### config.mk
export PLATFORM = ihp-sg13g2
export DESIGN_NAME = scene_renderer
export DESIGN_NICKNAME = d
export VERILOG_FILES = /design/src/rtl/scene_renderer_pkg.sv /design/src/rtl/scene_renderer_cell_painter.sv /design/src/rtl/scene_renderer.sv
export SDC_FILE = /design/constraint.sdc
export NUM_CORES = 2
export LEC_CHECK = 0
export BUFFER_PORTS_ARGS = -buffer_cell sg13g2_buf_2
export CORE_MARGIN = 30
export CORE_UTILIZATION = 58
export CTS_CLUSTER_DIAMETER = 100
export DETAILED_ROUTE_END_ITERATION = 8
export GPL_ROUTABILITY_DRIVEN = 0
export HOLD_SLACK_MARGIN = 0.02
export PLACE_DENSITY = 0.83
export SETUP_SLACK_MARGIN = 0.1
export SLEW_MARGIN = 10
export SYNTH_ARGS = -nofsm -noshare
export SYNTH_HDL_FRONTEND = slang
export SYNTH_HIERARCHICAL = 1
export SYNTH_SLANG_ARGS = --single-unit
### constraint.sdc
create_clock -name clk -period 3.6 [get_ports clk]
set_input_delay 0.18 -clock clk [delete_from_list [all_inputs] [get_ports clk]]
set_output_delay 0.18 -clock clk [all_outputs]
set_load 0.05 [all_outputs]
### src/rtl/scene_renderer_pkg.sv
// Shared geometry defaults, colours and encodings for the scene renderer.
// Imported by the top-level FSM and the per-pixel classifier.
package scene_renderer_pkg;

  localparam int SCENE_W_D = 320;
  localparam int SCENE_H_D = 480;
  localparam int CELL_D    = 16;
  localparam int COLS_D    = SCENE_W_D / CELL_D;
  localparam int ROWS_D    = SCENE_H_D / CELL_D;

  localparam logic [23:0] WALL_RGB_D   = 24'h0010FE;
  localparam logic [23:0] FOOD_RGB_D   = 24'hFE1000;
  localparam logic [23:0] PLAYER_RGB_D = 24'h00FE00;
  localparam logic [23:0] BG_RGB_D     = 24'h000000;

  typedef enum logic [2:0] {
    IDLE     = 3'd0,
    CHECK    = 3'd1,
    CLASSIFY = 3'd2,
    SEND     = 3'd3,
    STROBE   = 3'd4,
    DONE     = 3'd5
  } state_t;

  typedef enum logic [1:0] {
    PIX_BG     = 2'd0,
    PIX_FOOD   = 2'd1,
    PIX_PLAYER = 2'd2,
    PIX_WALL   = 2'd3
  } pix_class_t;

endpackage

### src/rtl/scene_renderer_cell_painter.sv
// Combinational pixel classifier: maps (x,y) plus latched maze state to a
// pixel class with priority wall > player > food > background.
module cell_painter
  import scene_renderer_pkg::*;
#(
  parameter int SCENE_W = SCENE_W_D,
  parameter int SCENE_H = SCENE_H_D,
  parameter int CELL    = CELL_D,
  parameter int COLS    = COLS_D,
  parameter int ROWS    = ROWS_D,
  parameter int WALL_T  = 2,
  parameter int FOOD_SZ = 4
) (
  input  logic [$clog2(SCENE_W)-1:0]     x,
  input  logic [$clog2(SCENE_H)-1:0]     y,
  input  logic [(ROWS+1)*COLS-1:0]       h_walls,
  input  logic [ROWS*(COLS+1)-1:0]       v_walls,
  input  logic [ROWS*COLS-1:0]           food,
  input  logic [$clog2(COLS)-1:0]        player_col,
  input  logic [$clog2(ROWS)-1:0]        player_row,
  output pix_class_t                     pix_class
);

  localparam int XW = $clog2(SCENE_W);
  localparam int YW = $clog2(SCENE_H);
  localparam int LW = $clog2(CELL);
  localparam int NH = (ROWS + 1) * COLS;
  localparam int NV = ROWS * (COLS + 1);
  localparam int NF = ROWS * COLS;

  // One extra bit so a food square touching the cell edge still compares correctly.
  localparam logic [LW:0] BAND_LO = (LW+1)'(WALL_T);
  localparam logic [LW:0] BAND_HI = (LW+1)'(CELL - WALL_T);
  localparam logic [LW:0] FOOD_LO = (LW+1)'((CELL - FOOD_SZ) / 2);
  localparam logic [LW:0] FOOD_HI = (LW+1)'((CELL + FOOD_SZ) / 2);

  logic [XW-1:0] cx;
  logic [YW-1:0] cy;
  logic [LW:0]   lx, ly;
  logic [15:0]   h_idx, v_idx;
  logic [NH-1:0] h_top_sh, h_bot_sh;
  logic [NV-1:0] v_sh;
  logic [NF-1:0] food_sh;
  logic          band_x, band_y, is_wall, is_player, is_food;

  assign cx = x >> LW;
  assign cy = y >> LW;
  assign lx = {1'b0, x[LW-1:0]};
  assign ly = {1'b0, y[LW-1:0]};

  assign h_idx = 16'(cy) * 16'(COLS) + 16'(cx);
  assign v_idx = 16'(cy) * 16'(COLS + 1) + 16'(cx);

  // Shift-and-pick keeps the variable bit selects width-clean.
  assign h_top_sh = h_walls >> h_idx;
  assign h_bot_sh = h_walls >> (h_idx + 16'(COLS));
  assign v_sh     = v_walls >> v_idx;
  assign food_sh  = food >> h_idx;

  assign band_x = (lx < BAND_LO) || (lx >= BAND_HI);
  assign band_y = (ly < BAND_LO) || (ly >= BAND_HI);

  assign is_wall = ((ly <  BAND_LO) && h_top_sh[0]) ||
                   ((ly >= BAND_HI) && h_bot_sh[0]) ||
                   ((lx <  BAND_LO) && v_sh[0])     ||
                   ((lx >= BAND_HI) && v_sh[1]);

  assign is_player = (cx == XW'(player_col)) && (cy == YW'(player_row)) &&
                     !band_x && !band_y;

  assign is_food = food_sh[0] && (lx >= FOOD_LO) && (lx < FOOD_HI) &&
                   (ly >= FOOD_LO) && (ly < FOOD_HI);

  always_comb begin
    pix_class = PIX_BG;
    if (is_wall) begin
      pix_class = PIX_WALL;
    end else if (is_player) begin
      pix_class = PIX_PLAYER;
    end else if (is_food) begin
      pix_class = PIX_FOOD;
    end
  end

endmodule

### src/rtl/scene_renderer.sv
// Streams a rectangular window of the maze scene to a byte-wide TFT sender,
// one strobe per colour byte, in raster order, MSB byte first.
module scene_renderer
  import scene_renderer_pkg::*;
#(
  parameter int          SCENE_W    = SCENE_W_D,
  parameter int          SCENE_H    = SCENE_H_D,
  parameter int          CELL       = CELL_D,
  parameter int          COLS       = SCENE_W / CELL,
  parameter int          ROWS       = SCENE_H / CELL,
  parameter int          WALL_T     = 2,
  parameter int          FOOD_SZ    = 4,
  parameter int          BPP        = 3,
  parameter logic [23:0] WALL_RGB   = WALL_RGB_D,
  parameter logic [23:0] FOOD_RGB   = FOOD_RGB_D,
  parameter logic [23:0] PLAYER_RGB = PLAYER_RGB_D,
  parameter logic [23:0] BG_RGB     = BG_RGB_D
) (
  input  logic                         clk,
  input  logic                         rst_n,
  input  logic                         start,
  input  logic [$clog2(SCENE_W)-1:0]   win_x0,
  input  logic [$clog2(SCENE_W)-1:0]   win_x1,
  input  logic [$clog2(SCENE_H)-1:0]   win_y0,
  input  logic [$clog2(SCENE_H)-1:0]   win_y1,
  input  logic [(ROWS+1)*COLS-1:0]     h_walls,
  input  logic [ROWS*(COLS+1)-1:0]     v_walls,
  input  logic [ROWS*COLS-1:0]         food,
  input  logic [$clog2(COLS)-1:0]      player_col,
  input  logic [$clog2(ROWS)-1:0]      player_row,
  input  logic                         tft_busy,
  output logic                         tft_dc,
  output logic [7:0]                   tft_data,
  output logic                         tft_transmit,
  output logic                         busy,
  output logic                         done,
  output logic                         err
);

  localparam int XW  = $clog2(SCENE_W);
  localparam int YW  = $clog2(SCENE_H);
  localparam int PCW = $clog2(COLS);
  localparam int PRW = $clog2(ROWS);
  localparam int NH  = (ROWS + 1) * COLS;
  localparam int NV  = ROWS * (COLS + 1);
  localparam int NF  = ROWS * COLS;
  localparam int PW  = 8 * BPP;
  localparam int BW  = $clog2(BPP + 1);

  localparam logic [XW:0]   SW_L   = (XW+1)'(SCENE_W);
  localparam logic [YW:0]   SH_L   = (YW+1)'(SCENE_H);
  localparam logic [BW-1:0] B_LAST = BW'(BPP - 1);

  state_t         state_q, state_d;
  logic [XW-1:0]  wx0_q, wx0_d, wx1_q, wx1_d, x_q, x_d;
  logic [YW-1:0]  wy0_q, wy0_d, wy1_q, wy1_d, y_q, y_d;
  logic [NH-1:0]  hw_q, hw_d;
  logic [NV-1:0]  vw_q, vw_d;
  logic [NF-1:0]  fd_q, fd_d;
  logic [PCW-1:0] pc_q, pc_d;
  logic [PRW-1:0] pr_q, pr_d;
  logic [BW-1:0]  b_q, b_d;
  logic [PW-1:0]  rgb_q, rgb_d;
  logic [7:0]     data_q, data_d;
  logic           tx_q, tx_d;
  logic           err_q, err_d;
  logic           bad_window;
  pix_class_t     pix_class;

  cell_painter #(
    .SCENE_W (SCENE_W),
    .SCENE_H (SCENE_H),
    .CELL    (CELL),
    .COLS    (COLS),
    .ROWS    (ROWS),
    .WALL_T  (WALL_T),
    .FOOD_SZ (FOOD_SZ)
  ) u_painter (
    .x          (x_q),
    .y          (y_q),
    .h_walls    (hw_q),
    .v_walls    (vw_q),
    .food       (fd_q),
    .player_col (pc_q),
    .player_row (pr_q),
    .pix_class  (pix_class)
  );

  assign bad_window = (wx0_q > wx1_q) || (wy0_q > wy1_q) ||
                      ({1'b0, wx1_q} >= SW_L) || ({1'b0, wy1_q} >= SH_L);

  always_comb begin
    state_d = state_q;
    wx0_d   = wx0_q;
    wx1_d   = wx1_q;
    wy0_d   = wy0_q;
    wy1_d   = wy1_q;
    hw_d    = hw_q;
    vw_d    = vw_q;
    fd_d    = fd_q;
    pc_d    = pc_q;
    pr_d    = pr_q;
    x_d     = x_q;
    y_d     = y_q;
    b_d     = b_q;
    rgb_d   = rgb_q;
    data_d  = data_q;
    tx_d    = 1'b0;
    err_d   = err_q;
    case (state_q)
      IDLE: begin
        if (start) begin
          wx0_d   = win_x0;
          wx1_d   = win_x1;
          wy0_d   = win_y0;
          wy1_d   = win_y1;
          hw_d    = h_walls;
          vw_d    = v_walls;
          fd_d    = food;
          pc_d    = player_col;
          pr_d    = player_row;
          err_d   = 1'b0;
          state_d = CHECK;
        end
      end
      CHECK: begin
        if (bad_window) begin
          err_d   = 1'b1;
          state_d = DONE;
        end else begin
          x_d     = wx0_q;
          y_d     = wy0_q;
          state_d = CLASSIFY;
        end
      end
      CLASSIFY: begin
        case (pix_class)
          PIX_WALL:   rgb_d = PW'(WALL_RGB);
          PIX_PLAYER: rgb_d = PW'(PLAYER_RGB);
          PIX_FOOD:   rgb_d = PW'(FOOD_RGB);
          default:    rgb_d = PW'(BG_RGB);
        endcase
        b_d     = '0;
        state_d = SEND;
      end
      SEND: begin
        if (!tft_busy) begin
          data_d  = rgb_q[PW-1 -: 8];
          tx_d    = 1'b1;
          state_d = STROBE;
        end
      end
      STROBE: begin
        if (b_q != B_LAST) begin
          // Next byte moves into the MSB slot so SEND always reads the top byte.
          b_d     = b_q + 1'b1;
          rgb_d   = rgb_q << 8;
          state_d = SEND;
        end else if (x_q != wx1_q) begin
          x_d     = x_q + 1'b1;
          state_d = CLASSIFY;
        end else if (y_q != wy1_q) begin
          x_d     = wx0_q;
          y_d     = y_q + 1'b1;
          state_d = CLASSIFY;
        end else begin
          state_d = DONE;
        end
      end
      DONE: begin
        state_d = IDLE;
      end
      default: begin
        state_d = IDLE;
      end
    endcase
  end

  always_ff @(posedge clk) begin
    if (!rst_n) begin
      state_q <= IDLE;
      wx0_q   <= '0;
      wx1_q   <= '0;
      wy0_q   <= '0;
      wy1_q   <= '0;
      hw_q    <= '0;
      vw_q    <= '0;
      fd_q    <= '0;
      pc_q    <= '0;
      pr_q    <= '0;
      x_q     <= '0;
      y_q     <= '0;
      b_q     <= '0;
      rgb_q   <= '0;
      data_q  <= '0;
      tx_q    <= 1'b0;
      err_q   <= 1'b0;
    end else begin
      state_q <= state_d;
      wx0_q   <= wx0_d;
      wx1_q   <= wx1_d;
      wy0_q   <= wy0_d;
      wy1_q   <= wy1_d;
      hw_q    <= hw_d;
      vw_q    <= vw_d;
      fd_q    <= fd_d;
      pc_q    <= pc_d;
      pr_q    <= pr_d;
      x_q     <= x_d;
      y_q     <= y_d;
      b_q     <= b_d;
      rgb_q   <= rgb_d;
      data_q  <= data_d;
      tx_q    <= tx_d;
      err_q   <= err_d;
    end
  end

  assign tft_dc       = 1'b1;
  assign tft_data     = data_q;
  assign tft_transmit = tx_q;
  assign busy         = (state_q != IDLE);
  assign done         = (state_q == DONE);
  assign err          = err_q;

endmodule
After elaboration in Yosys (flattened, before gate mapping)
Index checks and enable logic that the tools add are counted.

word-level totals
  register bits after elaboration = 1953
  input port bits = 1900
  output and inout port bits = 13
  logic and storage cells = 127

cells by class
  add/subtract/negate cells = 6
  multipliers = 2
  magnitude comparators = 12
  eq/ne operators = 22
  shift-type cells = 4
  multiplexer cells = 29
  bitwise gates (word level) = 1
  reduce and logical (&&, ||, !) cells = 34

operators by type and width
  kind                   number
  $shr 620x16->1         2
  $shr 630x16->2         1
  $shr 600x16->1         1
  $mux 9                 8
  $pmux 24 s3            1
  $pmux 24 s2            1
  $pmux 9 s2             2
  $add 14x5->15          2
  $mux 24                1
  $add 9x1->9 const B    2
  $ge 9x9->1 const B     2
  $gt 9x9->1             2
  $mux 3                 6
  $ne 2x2->1 const B     9
  $ne 9x9->1             2
  $add 16x5->16 const B  1
  $pmux 3 s5             1
  $logic_and 1x1->1      11
  $eq 5x5->1             2
  $mul 5x5->10 const B   1
  $reduce_and 2->1       5
  $ge 4x3->1 const B     2
  $ge 4x4->1 const B     2
  $logic_or 1x1->1       8
  other kinds (22)       35

Logic depth before layout (Yosys ltp)
  depth after elaboration = 13
  mapped depth = 24
  gate-level depth less buffers = 17

Hierarchy
Netlist, hierarchy kept.

by module, submodules not included
  module          instances  cells each  area each (um^2)  seq. area each (um^2)
  scene_renderer  1          8678        155547.8          94450.4
  cell_painter    1          2332        43360.3           0.0

Worst setup path before layout
Ideal clock, no wire load.

  kind = register to register
  from = register y_q[4]
  to = register rgb_q[12]
  arrival = 2.599 ns
  slack = 0.875 ns
  cell stages (with the launch flop) = 22
  path buffers = 8
  period minus slack after synthesis = 2.725 ns
  cells stage by stage = dfrbpq_1 -> buf_8 -> buf_8 -> buf_8 -> buf_8 -> xnor2_1 -> buf_2 -> buf_8 -> buf_4 -> buf_2 -> mux4_1 -> mux4_1 -> mux2_1 -> a221oi_1 -> o21ai_1 -> o21ai_1 -> and4_1 -> nand4_1 -> o21ai_1 -> nand2_1 -> nand2_1 -> a21oi_1

between the ends
  word-level cells in the longest chain between the ends = 13
  elaborated cells between the ends (all ways) = 32
  classes of those cells = add/sub (3); mul (2); eq/ne (4); shift (4); mux (5); reduce/logical (14)

ends and longest elaborated chain
  what                                                   RTL line                           text
  start: declaration                                     scene_renderer.sv:56               logic [YW-1:0] wy0_q, wy0_d, wy1_q, wy1_d, y_q, y_d;
  start signal: assignment                               scene_renderer.sv:210              y_q <= y_d;
  branches (longest 9 deep; another with $add 16x5->16)  --
  $mux 2 (*)                                             scene_renderer_cell_painter.sv:76  if (is_wall) begin
  named net pix_class[0]                                 scene_renderer.sv:68               pix_class_t pix_class;
  $eq 2x1->1 or $eq 2x2->1 (tied branches)               scene_renderer.sv:137              case (pix_class)
  $pmux 24 s3 (*)                                        scene_renderer.sv:137
  $pmux 24 s2 (*)                                        scene_renderer.sv:110              case (state_q)
  end signal: assignment                                 scene_renderer.sv:212              rgb_q <= rgb_d;
  end: declaration                                       scene_renderer.sv:63               logic [PW-1:0] rgb_q, rgb_d;

Mark *: on every way through the listed nets, which the timed path passes.
A chain may end at the register's enable or synchronous reset.

Worst setup path in the final report
  from = register x_q[5]
  to = register rgb_q[7]

between the ends
  word-level cells in the longest chain between the ends = 12
  elaborated cells between the ends (all ways) = 30
  classes of those cells = add/sub (3); eq/ne (4); shift (4); mux (5); reduce/logical (14)

ends and longest elaborated chain
  what                                                   RTL line                           text
  start: declaration                                     scene_renderer.sv:55               logic [XW-1:0] wx0_q, wx0_d, wx1_q, wx1_d, x_q, x_d;
  start signal: assignment                               scene_renderer.sv:191              x_q <= '0;
  start signal: assignment                               scene_renderer.sv:209              x_q <= x_d;
  branches (longest 8 deep; another with $add 16x5->16)  --
  $mux 2 (*)                                             scene_renderer_cell_painter.sv:76
  named net pix_class[0]                                 scene_renderer.sv:68
  $eq 2x1->1 or $eq 2x2->1 (tied branches)               scene_renderer.sv:137
  $pmux 24 s3 (*)                                        scene_renderer.sv:137
  $pmux 24 s2 (*)                                        scene_renderer.sv:110

Marked as above.

==> summary.txt <==
Status
  – Status: finished with violations
  – Violated checks: fanout limit, setup timing

Global route
  – Initial antenna violation count: 36
  – Largest net degree at the start of global routing: 17
  – Vias in the first global route: 123k
  – Global-route wire length before repair: 1,240,000 microns
  – Metal2 Track Usage GR: 62.5%
  – GRT busiest layer: Metal2
  – Metal3 Use GR: 35.9%
  – GR Overflow Total: 0
  – All-Layer GR Usage: 27.6%
  – Metal4 GRT Util: 14.9%

Synth
  – Warnings from Yosys: 4
  – Syn Area/Cell: 18.1 sq um
  – Top-area cell type share of the netlist area: 47.5%
  – Count leader, synth: a21oi_1
  – Sequential share of the synthesized area: 47.5%
  – #FFs+latches synth: 1,928
  – Syn Inst Count: 11.0k
  – Post-synth cell types: 41
  – Synthesized area: 199,000 sq um
  – Area leader, netlist: dfrbpq_1
  – Post-synth top flop: dfrbpq_1
  – Synth top area cells: dfrbpq_1 47%, mux4_1 12%, a21oi_1 9.3%
  – Top cell types by occurrence after synthesis: 2,045 x a21oi_1, 2,027 x nor2_1, 1,928 x dfrbpq_1

CTS
  – CTS max path bufs: 4
  – Cts bufs inserted: 325
  – Clk slew on worst S/H paths: 30 ps
  – Clock sink count: 1,928
  – Number of H-tree levels: 6
  – CTS tree: done
  – Worst-Skew Late Latency: 490 ps
  – CTS Root Cell: buf_16

Worst setup path
  – Crit Path Max Fanout: 8
  – R2R Path Start: x_q[5]
  – Worst EP arrival: 3980 ps
  – Crit path launch type: flop
  – Setup crit end kind: flop
  – Crit path launch: x_q[5]
  – Critical path class: reg2reg
  – Critical Path RT: 3940 ps

Routing
  – Remaining DRCs: 0
  – Length of routed Metal4 wiring: 256,000 microns
  – Post-DRT Antenna Nets: 0
  – Metal2 Wirelength: 368,000 microns
  – DR WL/cell: 56.3 microns
  – Routed Wire Length: 994,000 microns
  – First-pass iteration count of the detailed router: 6
  – Iter 0 DRT Violations: 23.3k
  – Vias per Instance: 7.96
  – Vias: 141k
  – Metal3 WL: 346,000 microns

STA
  – Worst Max-Slew Pin Slew: 618 ps
  – Pins over their fanout limit: 1
  – Finish-stage setup viols: 3
  – Clk_skew: 30.1 ps
  – RSZ-0062 raised after global routing: true
  – Pins over their slew limit: 0
  – Post-layout minimum cycle time: 3640 ps
  – Final worst slack: -41.5 ps
  – Fmax: 275 MHz
  – Final critical-path share of the clock period: 101%
  – Worst rel slew slack: 75.4%
  – Final hold vios: 0

Floorplan
  – Die Wd: 646 microns
  – CORE AREA: 341,000 sq um
  – Die footprint: 417,000 sq um
  – Die H: 646 microns
  – I/O Pins: 1,913
  – Tapcell Cnt: 0
  – Row cnt: 154
  – Initial Utilization: 58.4%

Finish
  – Final core occ: 81.2%
  – Share of post-route cells with drive strength above 1: 14.7%
  – Nets: 19.5k
  – Non-Filler Instances: 17.6k
  – Final instance area: 276,000 sq um
  – Area grow syn2layout: 39.0%

Place
  – Area after DPL: 229,000 sq um
  – # port buffers: 1,910
  – Post-place setup slack: -283 ps
  – Placed Cells: 15.3k
  – Post-DP HPWL: 519,000 microns

Pwr
  – Pwr dens: 296 nW/um^2
  – Leak: 6990 nW
  – Peak VDD IR: 8510 uV

Run
  – Number of max-cap violations: 0

Min path
  – Hold_sp: v_walls[293]
  – Worst Hold Class: in2reg
[path summary, 6_finish.rpt]
kind	end	slack (ps)	cells past startpoint
max	rgb_q[7]	-40	15
min	vw_q[293]	270	4
max reg2reg	rgb_q[7]	-40	15
min reg2reg	rgb_q[22]	310	2
[area by class of cell]
type	count	area, sq um
multi-input cells	7912	90000
clock buffers	341	15400
fillers	9473	64100
tie cells	1930	14000
inverters	90	499
clock inverters	3	25.4
repair buffers	5410	61900
diodes	30	163
flip-flops and latches	1928	94500
[layout by cell type (no fill, tap or decap), types with 33 or more instances in the layout]
cell,count
nand4_1,41
inv_1,85
mux4_1,650
nand2b_1,51
dfrbpq_1,1923
nor3_1,66
buf_1,1306
a21oi_1,2039
mux2_1,188
nand3_1,80
buf_8,75
and2_1,44
nor2_1,2024
nor2b_1,1911
xor2_1,37
buf_2,2088
a21o_1,33
o21ai_1,241
a22oi_1,73
buf_4,38
buf_16,343
tiehi,1929
a221oi_1,69
dlygate4sd3_1,1901
nand2_1,169
[cells by family after synthesis]
kind of cell              share of synthesized area, %
muxes                                             14.2
other                                          0.00730
AOI/OAI and AO/OA                                 11.6
buffers and inverters                             7.33
xor gates and xnor gates                         0.489
and+or+nand+nor                                   18.9
DFF                                               47.5
[per-stage QoR]
step | setup TNS, ps | power (mW) | hold WS (ps)
6_report | -79.1 | 81.8 | 267
5_1_grt | -397 | 82.3 | 69.3
4_1_cts | 0 | 75.0 | 70.7
3_5_place_dp | -1110 | 52.9 | 288
3_3_place_gp | -649 | 52.4 | 286
2_1_floorplan | 0 | 49.4 | 274
[what timing repair did]
item	CTS	global route
resized for setup	45	60
pin swaps	20	25
hold buffers	1901	0
endpoints found under the hold margin	1908	0
endpoints found under the setup margin	5	5
setup buffers	33	19
[routing by layer]
metal,part of all wire (%),vias up
Metal5,2.5,-
Metal4,26,2356
Metal3,35,21500
Metal2,37,65300
Metal1,-,51400
[critical path, stage by stage, from the launching register on]
cell and delay (ps):
dfrbpq_2 280, buf_2 270, buf_1 410, buf_1 490
mux4_1 360, mux4_1 390, a22oi_1 250, a21o_1 190
a221oi_1 90, a21oi_1 190, nand4_1 240, buf_1 110
buf_1 60, buf_1 60, nand4_1 40, a21oi_1 60
[registers in the layout (all words and copies together), names as in the netlist]
register	flops
vw_q	630
hw_q	620
fd_q	600
wx0_q	9
wx1_q	9
wy0_q	9
wy1_q	9
x_q	9
y_q	9
pc_q	5
pr_q	5
rgb_q	5
state_q	3
b_q	2
tft_data	2
err	1
tft_transmit	1
[power breakdown]
group	switching [mW]	internal, mW
clock	8.58	13.8
combinational	13.0	8.87
sequential	2.92	34.6
Note: power is estimated with default switching activity, not from simulation.
